[src/rtl/inst_dispatch_pkg.sv]
// Types and constants shared by the dispatcher, the array controllers and the instruction loader.
package inst_dispatch_pkg;

    typedef enum logic {
        DRUN,
        DFENCE
    } DispFSM;

    typedef enum logic [1:0] {
        ITM     = 2'd0,
        ITV     = 2'd1,
        ITE     = 2'd2,
        ITFENCE = 2'd3
    } InstType;

    localparam int DispPayloadW = 128;

endpackage

[src/rtl/inst_dispatch_port.sv]
// One controller port: registered valid/payload toward the controller
// plus the count of instructions issued but not yet reported done.
module disp_port #(
    parameter int PAYLOAD_W = 128,
    parameter int MAX_OUT   = 4,
    parameter int CNT_W     = $clog2(MAX_OUT + 1)
) (
    input  logic                 clk,
    input  logic                 rst,
    input  logic                 accept,
    input  logic [PAYLOAD_W-1:0] payloadIn,
    input  logic                 ready,
    input  logic                 done,
    output logic                 valid,
    output logic [PAYLOAD_W-1:0] payload,
    output logic [CNT_W-1:0]     count,
    output logic                 canAccept,
    output logic                 errPulse
);

    assign canAccept = (!valid || ready) && (count < CNT_W'(MAX_OUT));
    // An accept and a done in the same cycle cancel out, so no underflow is possible then.
    assign errPulse  = done && !accept && (count == '0);

    always_ff @(posedge clk) begin
        if (rst) begin
            valid   <= 1'b0;
            payload <= '0;
            count   <= '0;
        end else begin
            if (accept) begin
                valid   <= 1'b1;
                payload <= payloadIn;
            end else if (ready) begin
                valid <= 1'b0;
            end

            if (accept && !done) begin
                count <= count + CNT_W'(1);
            end else if (done && !accept && (count != '0)) begin
                count <= count - CNT_W'(1);
            end
        end
    end

endmodule

[src/rtl/inst_dispatch.sv]
// In-order dispatcher routing M/V/E instructions to three controllers, with FENCE draining.
// Optional build macro: DISPATCH_PERF_EN adds stall_cnt and fence_cnt performance counters.
module inst_dispatch
    import inst_dispatch_pkg::*;
#(
    parameter int PAYLOAD_W = DispPayloadW,
    parameter int MAX_OUT   = 4,
    parameter int CNT_W     = $clog2(MAX_OUT + 1)
) (
    input  logic                 clk,
    input  logic                 rst,
    input  logic                 in_valid,
    output logic                 in_ready,
    input  logic [1:0]           in_type,
    input  logic [PAYLOAD_W-1:0] in_payload,
    output logic                 m_valid,
    input  logic                 m_ready,
    output logic [PAYLOAD_W-1:0] m_payload,
    input  logic                 m_done,
    output logic                 v_valid,
    input  logic                 v_ready,
    output logic [PAYLOAD_W-1:0] v_payload,
    input  logic                 v_done,
    output logic                 e_valid,
    input  logic                 e_ready,
    output logic [PAYLOAD_W-1:0] e_payload,
    input  logic                 e_done,
    output logic                 busy,
    output logic                 err
`ifdef DISPATCH_PERF_EN
    ,
    output logic [31:0]          stall_cnt,
    output logic [31:0]          fence_cnt
`endif
);

    DispFSM           state;
    DispFSM           stateNext;
    InstType          inType;
    logic             accM, accV, accE;
    logic             canM, canV, canE;
    logic             errM, errV, errE;
    logic [CNT_W-1:0] cntM, cntV, cntE;
    logic             drained;

    assign inType  = InstType'(in_type);
    assign drained = (cntM == '0) && (cntV == '0) && (cntE == '0)
                     && !m_valid && !v_valid && !e_valid;

    always_comb begin
        stateNext = state;
        in_ready  = 1'b0;
        accM      = 1'b0;
        accV      = 1'b0;
        accE      = 1'b0;
        case (state)
            DRUN: begin
                case (inType)
                    ITM:     in_ready = canM;
                    ITV:     in_ready = canV;
                    ITE:     in_ready = canE;
                    default: in_ready = 1'b1;
                endcase
                if (in_valid && in_ready) begin
                    case (inType)
                        ITM:     accM = 1'b1;
                        ITV:     accV = 1'b1;
                        ITE:     accE = 1'b1;
                        default: stateNext = DFENCE;
                    endcase
                end
            end
            default: begin
                if (drained) begin
                    stateNext = DRUN;
                end
            end
        endcase
    end

    always_ff @(posedge clk) begin
        if (rst) begin
            state <= DRUN;
            err   <= 1'b0;
        end else begin
            state <= stateNext;
            err   <= err | errM | errV | errE;
        end
    end

    assign busy = (cntM != '0) || (cntV != '0) || (cntE != '0)
                  || m_valid || v_valid || e_valid || (state == DFENCE);

`ifdef DISPATCH_PERF_EN
    always_ff @(posedge clk) begin
        if (rst) begin
            stall_cnt <= '0;
            fence_cnt <= '0;
        end else begin
            if ((state == DRUN) && in_valid && !in_ready) begin
                stall_cnt <= stall_cnt + 32'd1;
            end
            if (state == DFENCE) begin
                fence_cnt <= fence_cnt + 32'd1;
            end
        end
    end
`endif

    disp_port #(.PAYLOAD_W(PAYLOAD_W), .MAX_OUT(MAX_OUT), .CNT_W(CNT_W)) uPortM (
        .clk(clk), .rst(rst), .accept(accM), .payloadIn(in_payload),
        .ready(m_ready), .done(m_done), .valid(m_valid), .payload(m_payload),
        .count(cntM), .canAccept(canM), .errPulse(errM)
    );

    disp_port #(.PAYLOAD_W(PAYLOAD_W), .MAX_OUT(MAX_OUT), .CNT_W(CNT_W)) uPortV (
        .clk(clk), .rst(rst), .accept(accV), .payloadIn(in_payload),
        .ready(v_ready), .done(v_done), .valid(v_valid), .payload(v_payload),
        .count(cntV), .canAccept(canV), .errPulse(errV)
    );

    disp_port #(.PAYLOAD_W(PAYLOAD_W), .MAX_OUT(MAX_OUT), .CNT_W(CNT_W)) uPortE (
        .clk(clk), .rst(rst), .accept(accE), .payloadIn(in_payload),
        .ready(e_ready), .done(e_done), .valid(e_valid), .payload(e_payload),
        .count(cntE), .canAccept(canE), .errPulse(errE)
    );

endmodule

[config.mk]
export PLATFORM = asap7
export DESIGN_NAME = inst_dispatch
export DESIGN_NICKNAME = d
export VERILOG_FILES = /design/src/rtl/inst_dispatch_pkg.sv /design/src/rtl/inst_dispatch_port.sv /design/src/rtl/inst_dispatch.sv
export SDC_FILE = /design/constraint.sdc
export NUM_CORES = 1
export LEC_CHECK = 0
export BUFFER_PORTS_ARGS = -buffer_cell BUFx2_ASAP7_75t_R
export CAP_MARGIN = 15
export CORE_ASPECT_RATIO = 2
export CORE_MARGIN = 1.5
export CORE_UTILIZATION = 59
export CORNER = WC
export CTS_CLUSTER_SIZE = 25
export DETAILED_ROUTE_END_ITERATION = 12
export GPL_ROUTABILITY_DRIVEN = 0
export PLACE_DENSITY_LB_ADDON = 0.1
export SLEW_MARGIN = 10
export SYNTH_ARGS = -nofsm -noshare
export SYNTH_HDL_FRONTEND = slang
export SYNTH_HIERARCHICAL = 1
export SYNTH_MINIMUM_KEEP_SIZE = 0
export SYNTH_SLANG_ARGS = --single-unit
[constraint.sdc]
# times in ps, capacitances in fF
create_clock -name clk -period 1380 [get_ports clk]
set_input_delay 0 -clock clk [delete_from_list [all_inputs] [get_ports clk]]
set_output_delay 0 -clock clk [all_outputs]
set_load 2 [all_outputs]
== After elaboration in Yosys (flattened, before gate mapping) ==
Cells that the tools add are included.

* Output and inout port bits: 390
* Bits of input ports: 139
* Logic and storage cells: 106
* Bits in registers: 398

* Order comparisons: 3
* Reductions and logical operators: 53
* Add/sub/neg operators: 6
* Multiplexer cells: 28
* Bitwise logic cells: 3
* Equality and inequality tests: 2

{| class="wikitable"
|+ Operator list
! cell !! number
|-
| logical AND 1 bit || 21
|-
| two-way mux 1 bit || 21
|-
| two-way mux 3 bit || 6
|-
| nonzero test 2 bit || 6
|-
| adder 3 x 1 -> 3 bit (second input constant) || 3
|-
| logical NOT 1 bit || 9
|-
| logical NOT 3 bit || 3
|-
| logical OR 1 bit || 9
|-
| less-than comparator 3 bit (second input constant) || 3
|-
| nonzero test 3 bit || 3
|-
| subtractor 3 x 1 -> 3 bit (second input constant) || 3
|-
| OR 1 bit || 3
|-
| one-hot mux 1 bit (3 select lines) || 1
|-
| OR reduction 3 bit || 1
|-
| equality test 2 x 1 -> 1 bit (second input constant) || 1
|-
| equality test 2 bit (second input constant) || 1
|-
| logical NOT 2 bit || 1
|}

== Depth between registers and ports, before layout ==
Gate-level depths: netlist of the first run.

* Depth after elaboration: 14
* Gate-level depth with buffers: 12
* Gate-level depth less buffers: 9

== Cells and area by module ==
Netlist of the first run, hierarchy kept.

{| class="wikitable"
|+ By module, submodules not included
! module !! cells an instance !! instances !! seq. area each (µm²) !! area an instance (µm²)
|-
| disp_port || 718 || 3 || 38.491 || 88.588
|-
| inst_dispatch || 25 || 1 || 0.583 || 2.595
|}

== Least setup slack after synthesis of the first run ==
No wires, ideal clock.

* Kind: reg-to-reg
* Start point: register uPortE.count[2]
* End point: register err
* Data arrival time: 528.4 ps
* Stages on the path, launching flop included: 13
* Buffers on the path: 3
* Library setup time: 8.6 ps
* Clock period less this slack: 537.0 ps
* Slack: 843.0 ps
* Required time: 1,371.4 ps
* Path through: DFFHQNx1 INVx1 NOR2x1 AND2x2 AO21x1 AND5x1 INVx4 BUFx12f BUFx12f BUFx12f AND5x1 OR4x1 AND2x2

* Elaborated cells on any way between the ends: 24
* Those cells by class: 1 x order compare; 8 x mux; 3 x bitwise; 12 x reduce/logical

{| class="wikitable"
|+ RTL lines
! what !! RTL line !! source
|-
| from (decl) || inst_dispatch_port.sv:16 || <nowiki>output logic [CNT_W-1:0] count,</nowiki>
|-
| from (signal assigned) || inst_dispatch_port.sv:39 || <nowiki>count <= count + CNT_W'(1);</nowiki>
|-
| from (signal assigned) || inst_dispatch_port.sv:41 || <nowiki>count <= count - CNT_W'(1);</nowiki>
|-
| less-than comparator 3 bit || inst_dispatch_port.sv:21 || <nowiki>assign canAccept = (!valid || ready) && (count < CNT_W'(MAX_OUT));</nowiki>
|-
| logical AND 1 bit || inst_dispatch_port.sv:21 ||
|-
| net canE || inst_dispatch.sv:41 || <nowiki>logic canM, canV, canE;</nowiki>
|-
| one-hot mux 1 bit (3 select lines) || inst_dispatch.sv:58 || <nowiki>case (inType)</nowiki>
|-
| two-way mux 1 bit || inst_dispatch.sv:56 || <nowiki>case (state)</nowiki>
|-
| logical AND 1 bit || inst_dispatch.sv:64 || <nowiki>if (in_valid && in_ready) begin</nowiki>
|-
| two-way mux 1 bit || inst_dispatch.sv:64 ||
|-
| two-way mux 1 bit || inst_dispatch.sv:56 ||
|-
| net accE || inst_dispatch.sv:40 || <nowiki>logic accM, accV, accE;</nowiki>
|-
| logical NOT 1 bit || inst_dispatch_port.sv:23 || <nowiki>assign errPulse = done && !accept && (count == '0);</nowiki>
|-
| logical AND 1 bit (2 in a row) || inst_dispatch_port.sv:23 ||
|-
| net errE || inst_dispatch.sv:42 || <nowiki>logic errM, errV, errE;</nowiki>
|-
| OR 1 bit || inst_dispatch.sv:87 || <nowiki>err <= err | errM | errV | errE;</nowiki>
|-
| to (signal assigned) || inst_dispatch.sv:87 ||
|-
| to (decl) || inst_dispatch.sv:29 || <nowiki>output logic err</nowiki>
|}

The timed path passes the listed nets, and every way through them passes these cells. The select of a mux whose other input is x is not followed.
A chain may end at the register's enable or synchronous reset.

== Worst setup path after layout of the first run ==
* Start point: register uPortE.count[2]
* End point: register uPortE.payload[75]

* Word-level cells in the longest chain between the ends: 7

{| class="wikitable"
|+ RTL lines
! what !! RTL line !! source
|-
| less-than comparator 3 bit || inst_dispatch_port.sv:21 ||
|-
| logical AND 1 bit || inst_dispatch_port.sv:21 ||
|-
| net canE || inst_dispatch.sv:41 ||
|-
| one-hot mux 1 bit (3 select lines) || inst_dispatch.sv:58 ||
|-
| two-way mux 1 bit || inst_dispatch.sv:56 ||
|-
| logical AND 1 bit || inst_dispatch.sv:64 ||
|-
| two-way mux 1 bit || inst_dispatch.sv:64 ||
|-
| two-way mux 1 bit || inst_dispatch.sv:56 ||
|-
| net accE || inst_dispatch.sv:40 ||
|-
| to (signal assigned) || inst_dispatch_port.sv:33 || <nowiki>payload <= payloadIn;</nowiki>
|-
| to (decl) || inst_dispatch_port.sv:15 || <nowiki>output logic [PAYLOAD_W-1:0] payload,</nowiki>
|}

The timed path passes the listed nets, and every way through them passes these cells. The select of a mux whose other input is x is not followed.

==> results of run 1 <==
-- final cells by class --
cell class	instances	area share (%)
clock inverters	2	0.131
well taps	222	2.00
inverters	407	5.70
clock buffers	27	2.28
multi-input cells	853	27.0
repair buffers	1178	27.0
flip-flops and latches	398	35.9
-- cells by family (layout without fill, tap and decap cells) --
kind of cell,Yosys count,in the layout,synth area share (%)
buf+inv,928,1614,24.2
simple gates,433,433,14.2
flops,398,398,43.2
compound gates,417,417,18.1
xor+xnor,3,3,0.179
-- power groups by stage --
stage	Clock, mW	Sequential, mW	Combinational (mW)
after CTS	0.179	0.299	0.100
after floorplan	0	0.306	0.0735
after global placement	0	0.307	0.0815
after detailed placement	0	0.308	0.0822
after global routing	0.185	0.299	0.113
final	0.177	0.299	0.108
-- worst min path at each step --
stage / slack [ps] / end / cells after the start / from
2_1_floorplan: -7 / uPortE/count[0] / 1 / rst
3_3_place_gp: 57 / uPortE/valid / 3 / e_ready
3_5_place_dp: 56 / uPortE/valid / 3 / e_ready
4_1_cts: -79 / uPortV/payload[11] / 2 / in_payload[11]
5_1_grt: -0.8 / uPortV/payload[60] / 5 / in_payload[60]
6_report: 5 / uPortV/count[0] / 5 / rst
-- stage by stage --
stage	cell area, µm²	instances
3_5_place_dp	268	2417
4_1_cts	311	2936
2_1_floorplan	268	2179
3_3_place_gp	268	2417
6_report	323	3087
5_1_grt	323	3087
-- Yosys cell counts (all sizes together) --
| library cell | instances | share of area [%] |
|---|---|---|
| INV | 407 | 6.7 |
| AND4 | 6 | 0.23 |
| AND5 | 6 | 0.26 |
| OR4 | 6 | 0.23 |
| NOR2 | 6 | 0.20 |
| AO21 | 7 | 0.23 |
| NAND2 | 390 | 13 |
| OA21 | 9 | 0.34 |
| DFFHQN | 398 | 43 |
| AND2 | 5 | 0.16 |
| AOI211 | 3 | 0.20 |
| OAI21 | 3 | 0.13 |
| XNOR2 | 3 | 0.18 |
| AOI22 | 3 | 0.16 |
| BUF | 521 | 18 |
| OA211 | 389 | 17 |
| AOI21 | 3 | 0.13 |
| OR3 | 10 | 0.33 |
| AND3 | 4 | 0.13 |
-- tightest hold or removal path, cell delays in order --
cell,delay (ps)
BUFx2,22
BUFx2,42
BUFx2,46
AOI211x1,17
BUFx2,27
-- sequential cells by signal, summed over array words and instances, names as in the netlist --
signal          flops
uPortM/payload    128
state               1
uPortM/valid        1
uPortV/valid        1
uPortE/count        3
uPortV/count        3
uPortE/valid        1
uPortV/payload    128
err                 1
uPortE/payload    128
uPortM/count        3
-- layer usage --
layer	vias to the layer above	part of all wire (%)	track usage [%]	routed length (µm)
M2	10600	34	26.9	2290
M3	1499	48	24.4	3200
M6	0	0	0	0
M7	-	0	0	0
M5	0	2.7	2.21	178
M1	7840	-	-	-
M4	227	15	6.85	1030
==> flow_summary.toml, run 1 <==
[logic_synthesis]
syn_area_um2 = 268
synth_warnings = 35
yosys_register_bits = 398
synth_cells = 2179
ys_seq_area_share_pct = 43.2
yosysUniqueCellTypes = 25
avgSynthCellArea_um2 = 0.123
synth_nets = 2318

[cells_and_area]
drive_above_1_share_pct = 56.6
layout_commonest_cell = "BUFx2"
syn_to_final_growth_pct = 20.4
multi_input_area_um2 = 87.3
area.sequential_um2 = 116
layout_common_cells = "BUFx2, INVx1, DFFHQNx1"
diodes = 0
fin_nets = 2997
fillers = 2118
finish.utilization_pct = 71.6

[route]
wire_per_inst_um = 2.17
drt-total-wl_um = 6690
drc_errors = 0
drt.antenna.violating_nets = 0
viasPerCell = 6.53
first_iter_violations = 470
dr.pass1.iters = 4
vias = 20100

[place]
portBuffers = 528
pre_cts_ws_ps = 658
hpwlAfterDp_um = 4170

[setup_path]
r2r_setup_slack_ps = 624
cp-startpoint = "uPortE/count[2]"
cp_data_required_time_ps = 1487
endpoint = "uPortE/payload[75]"
regToRegEndpoint = "uPortE/payload[75]"
critPathTopFamily = "buffers and inverters"
cp-start-kind = "flop"
crit_arrival_ps = 863
cp.depth = 11
path_cells = "INVx1 > NOR2x1 > AND2x2 > AO21x1 > AND5x1 > INVx11 > BUFx24 > BUFx2 > NAND2x1 > OA211x2 > BUFx2"
cpMostUsedCell = "BUFx2"
crit_path_max_incr_delay_ps = 130
endpoint_kind = "flop"
reg2reg_from = "uPortE/count[2]"
worst_r2r_path_depth = 11
path_max_fanout = 69
crit_path_top_delay_cell = "BUFx2"
crit_type = "flop to flop"
critPathBufInv = 5

[power_and_ir_drop]
p_seq_share_pct = 51.2
p_clk_share_pct = 30.3
p_leak_nw = 4620
combPwrFrac_pct = 18.5
ir_drop_uv = 1260
power.total_mw = 0.584
power_switching_mw = 0.146
p_per_area_nw_per_um2 = 1810
p_sw_share_pct = 25.0
p_int_mw = 0.433

[cts]
cts_root_buf = "BUFx8"
cts-hold-fix-buffers = 490
cts_sinks = 398
path_clk_slew_ps = 25
cts_made_buffers = 20
htreeDepth = 1
clock_path_buffers = 3
cts.repair.resized = 0
clock_latency_ps = 129
cts_tree = "built"
cts_setup_buffers = 0

[sta]
fin_hold_ws_ps = 4.55
maxSlewHeadroom_pct = -11.4
maxSlewViolCount = 38
fmax_mhz = 1320
clock_skew_ps = 12.0
hold_viol = 0
post-route-period-util_pct = 54.8
period_minus_slack_ps = 756
timing.setup.tns_ps = 0
setup_viol = 0
tightest_slew_ps = 356
layout_setup_ws_ps = 624
rsz0062_at_grt = "no"

[die]
die_h_um = 33.2
start_util_pct = 59.4
die-area_um2 = 600
rows = 111
die_w_um = 18.1
ioPinCount = 529
coreArea_um2 = 452

[outcome]
violations = "slew limit"
status = "finished with violations"

[grt]
grt_max_degree = 160
grt_use_total_pct = 12.3
grt-ovfl-total = 0
grt_pass1_vias = 18200
grt_pass1_wl_um = 9720

[worst_hold_path]
min_path_type = "primary input to flop"

[job]
maxCapViolCount = 0
(Power assumes the default switching activity.)
==> inputs of run 2 (changes only) <==
- CORE_UTILIZATION: 59 -> 49
- clock period: 1380 -> 680 ps (I/O delays scaled with it)
==> flow_summary.toml, run 2 (same netlist as run 1, synthesis figures left out) <==
[outcome]
status = "completed"

[worst_hold_path]
min_path_type = "primary input to flop"

[route]
first_iter_violations = 475
vias = 19900
drc_errors = 0
dr.pass1.iters = 4
drt.antenna.violating_nets = 0
drt-total-wl_um = 6660
viasPerCell = 6.28
wl_m4_um = 762
wire_per_inst_um = 2.11
wl_m2_um = 2640
m3_length_um = 3060

[setup_path]
crit_arrival_ps = 768
endpoint_kind = "flop"
cp-start-kind = "flop"
cp_data_required_time_ps = 785
crit_type = "flop to flop"
path_max_fanout = 63

[die]
die_w_um = 19.5
die-area_um2 = 706
die_h_um = 36.1
ioPinCount = 529
rows = 122
coreArea_um2 = 544
start_util_pct = 49.3

[sta]
tightest_slew_ps = 259
maxSlewHeadroom_pct = 19.2
fmax_mhz = 1510
setup_viol = 0
rsz0062_at_grt = "no"
timing.setup.tns_ps = 0
post-route-period-util_pct = 97.4
period_minus_slack_ps = 663
clock_skew_ps = 13.2
maxSlewViolCount = 0
hold_viol = 0

[place]
placed_cells = 2461
hpwlAfterDp_um = 4440
portBuffers = 528

[cts]
cts_setup_buffers = 0
clock_path_buffers = 3
cts_root_buf = "BUFx8"
cts_tree = "built"
htreeDepth = 1
cts_sinks = 398
path_clk_slew_ps = 28
clock_latency_ps = 131
cts_made_buffers = 21

[cells_and_area]
fillers = 2832
fin_nets = 3046
final_cells = 3164
layout_commonest_cell = "BUFx2"
syn_to_final_growth_pct = 22.7
drive_above_1_share_pct = 57.4
diodes = 0
layout_common_cells = "BUFx2, INVx1, DFFHQNx1"
reg.largest.list = "uPortE/payload (128), uPortM/payload (128), uPortV/payload (128)"

[grt]
grt_pass1_wl_um = 9880
grt_use_total_pct = 10.6
grt-ovfl-total = 0
grt_pass1_vias = 18300
grt_max_degree = 99

[job]
maxCapViolCount = 0

[power_and_ir_drop]
power.total_mw = 1.23
ir_drop_uv = 4180
p_per_area_nw_per_um2 = 3750
p_leak_nw = 4730
run 2: layout make-up:
cell class                 count  area [µm²]  share of cell area (%)
tap                          244        7.12                    2.16
inverter                     407        18.4                    5.59
timing repair buffer        1226        91.1                    27.7
sequential                   398         116                    35.2
clock buffer                  32        9.13                    2.77
multi-input combinational    853        87.3                    26.5
clock inverter                 4       0.292                  0.0885
run 2: repair_timing:
action / 4_1_cts / 5_1_grt
setup endpoints to repair: 0 / 1
hold buffers: 500 / 167
endpoints found under the hold margin: 398 / 126
gates resized for setup: 0 / 1
run 2: worst paths after layout:
| kind | from | endpoint | slack [ps] | cells after the start |
|---|---|---|---|---|
| setup / recovery | uPortE/count[2] | uPortE/payload[112] | 17 | 10 |
| hold / removal | in_payload[36] | uPortM/payload[36] | 4 | 5 |
| setup reg to reg | uPortE/count[2] | uPortE/payload[112] | 17 | 10 |
| hold reg to reg | uPortM/payload[72] | uPortM/payload[72] | 123 | 2 |
run 2: worst max-delay path, cell delays in order, from the launching register on:
cell	delay, ps
DFFHQNx1	109
INVx1	39
NOR2x1	22
AND2x2	31
AO21x1	30
AND5x1	111
INVx11	49
BUFx6f	83
NAND2x1	31
OA211x2	41
BUFx2	28
run 2: layer usage:
layer  GRT usage [%]  part of all wire (%)  up-vias
M1                 -                     -     7944
M2              24.4                    40    10600
M3              20.2                    46     1166
M4              5.08                    11      206
M5              2.37                   2.9        0
M6                 0                     0        0
M7                 0                     0        -
run 2: where the power goes:
part	switching (mW)	internal [mW]	leakage, nW	total [mW]
logic	0.0972	0.116	3490	0.217
registers	0.0192	0.585	1050	0.605
clock network	0.186	0.226	202	0.412
total	0.302	0.927	4730	1.23
run 2: through the flow:
step | cell area, µm² | utilization [%] | setup slack (ps) | hold slack [ps]
6_report | 329 | 60.5 | 17.4 | 3.65
5_1_grt | 329 | 60.5 | 1.65 | 0.993
4_1_cts | 317 | 58.3 | 68.5 | -82.3
3_5_place_dp | 271 | 49.8 | 91.2 | 56.5
3_3_place_gp | 271 | 49.8 | 102 | 56.4
2_1_floorplan | 268 | - | 143 | -7.00
==> inputs of run 3 (changes only) <==
- CELL_PAD_IN_SITES_DETAIL_PLACEMENT: not set -> 1
- CELL_PAD_IN_SITES_GLOBAL_PLACEMENT: not set -> 2
- CORE_MARGIN: 1.5 -> not set
- CORE_UTILIZATION: 49 -> 31
- SKIP_LAST_GASP: not set -> 1
==> flow_summary.toml, run 3 (same netlist as run 1, synthesis figures left out) <==
[setup_path]
cp_data_required_time_ps = 789
crit_type = "flop to flop"
path_max_fanout = 61
reg2reg_from = "uPortE/count[2]"
cp-start-kind = "flop"
crit_arrival_ps = 736
worst_r2r_path_depth = 10
cp-startpoint = "uPortE/count[2]"
endpoint_kind = "flop"

[cts]
clock_path_buffers = 3
clock_latency_ps = 136
cts_tree = "built"
cts.repair.resized = 0
cts_root_buf = "BUFx8"
cts_setup_buffers = 0
cts_made_buffers = 22
htreeDepth = 1
path_clk_slew_ps = 25
cts_sinks = 398

[outcome]
status = "completed"

[power_and_ir_drop]
p_int_mw = 0.918
p_sw_share_pct = 25.6
power.total_mw = 1.24
power_switching_mw = 0.317
p_leak_nw = 4750
p_seq_share_pct = 48.8
p_per_area_nw_per_um2 = 3730
combPwrFrac_pct = 17.7
ir_drop_uv = 1920
p_clk_share_pct = 33.5

[die]
die-area_um2 = 994
coreArea_um2 = 857
rows = 153
ioPinCount = 529
die_h_um = 43.6
die_w_um = 22.8
start_util_pct = 31.3

[route]
first_iter_violations = 346
vias = 19600
drt-total-wl_um = 7470
viasPerCell = 6.04
wire_per_inst_um = 2.30
drt.antenna.violating_nets = 0
drc_errors = 0
dr.pass1.iters = 4

[sta]
maxSlewViolCount = 0
setup_viol = 0
layout_setup_ws_ps = 53.0
maxSlewHeadroom_pct = 21.7
hold_viol = 0
tightest_slew_ps = 250
period_minus_slack_ps = 627
clock_skew_ps = 14.0
post-route-period-util_pct = 92.2
timing.setup.tns_ps = 0
fmax_mhz = 1590
rsz0062_at_grt = "no"

[worst_hold_path]
min_path_type = "primary input to flop"
min_delay_path_depth = 5
min_from = "in_payload[69]"

[cells_and_area]
fin_nets = 3064
diodes = 0
syn_to_final_growth_pct = 24.0
layout_common_cells = "BUFx2, INVx1, DFFHQNx1"
layout_commonest_cell = "BUFx2"
drive_above_1_share_pct = 57.7
reg.largest.list = "uPortE/payload (128), uPortM/payload (128), uPortV/payload (128)"

[place]
hpwlAfterDp_um = 5070
portBuffers = 528
pre_cts_ws_ps = 90.4

[job]
maxCapViolCount = 0

[grt]
grt_max_degree = 85
grt_use_total_pct = 8.60
grt_pass1_vias = 19400
grt_pass1_wl_um = 11000
grt-ovfl-total = 0
==> run 3: cell types whose count changed in the layout (fill, tap and decap cells not counted), sizes merged <==
cell / delta
BUF: +17
INV: +3
CKINVDC: +1
==> run 3: worst paths after layout <==
check	end	slack, ps
worst min register to register	uPortM/payload[121]	123
worst min-delay path	uPortM/payload[69]	6
worst max register to register	uPortE/payload[81]	53
worst max-delay path	uPortE/payload[81]	53
==> run 3: metal layers <==
layer | vias up | wire length [µm] | track usage [%]
M4 | 203 | 641 | 3.81
M2 | 10500 | 3080 | 19.0
M6 | 0 | 0 | 0
M3 | 869 | 3560 | 17.5
M1 | 7983 | - | -
M5 | 0 | 194 | 1.66
M7 | - | 0 | 0
==> run 3: repair_timing <==
action                                  4_1_cts  5_1_grt
hold endpoints to repair                    398      139
endpoints found under the setup margin        0        0
hold buffers                                516      159
==> run 3: through the flow <==
stage               cells  hold WS [ps]  instance area [µm²]  util (%)
finish               3247          5.64                  333      38.8
global route         3247         0.454                  333      38.8
CTS                  3088         -89.3                  321      37.5
detailed placement   2532          56.7                  274      32.0
global placement     2532          56.4                  274      32.0
floorplan            2179         -7.00                  268         -
==> run 3: power by group through the flow <==
stage	clock [mW]	sequential (mW)	combinational [mW]
after detailed placement	0	0.624	0.170
after floorplan	0	0.621	0.146
after CTS	0.427	0.605	0.209
after global placement	0	0.623	0.169
after global routing	0.441	0.606	0.233
final	0.415	0.605	0.220
==> run 3: critical path, cell delays in order (launching register included) <==
cell	delay, ps
DFFHQNx1	109
INVx1	41
NOR2x1	24
AND2x2	31
AO21x1	29
AND5x1	111
INVx11	66
BUFx6f	66
NAND2x1	32
OA211x2	42
BUFx2	27
==> run 3: final cells by class <==
type	count	area, µm²
tap	306	8.92
clock buffer	32	8.70
clock inverter	8	0.904
timing repair buffer	1243	92.4
fill	5536	524
multi-input combinational	853	87.3
sequential	398	116
inverter	407	18.4
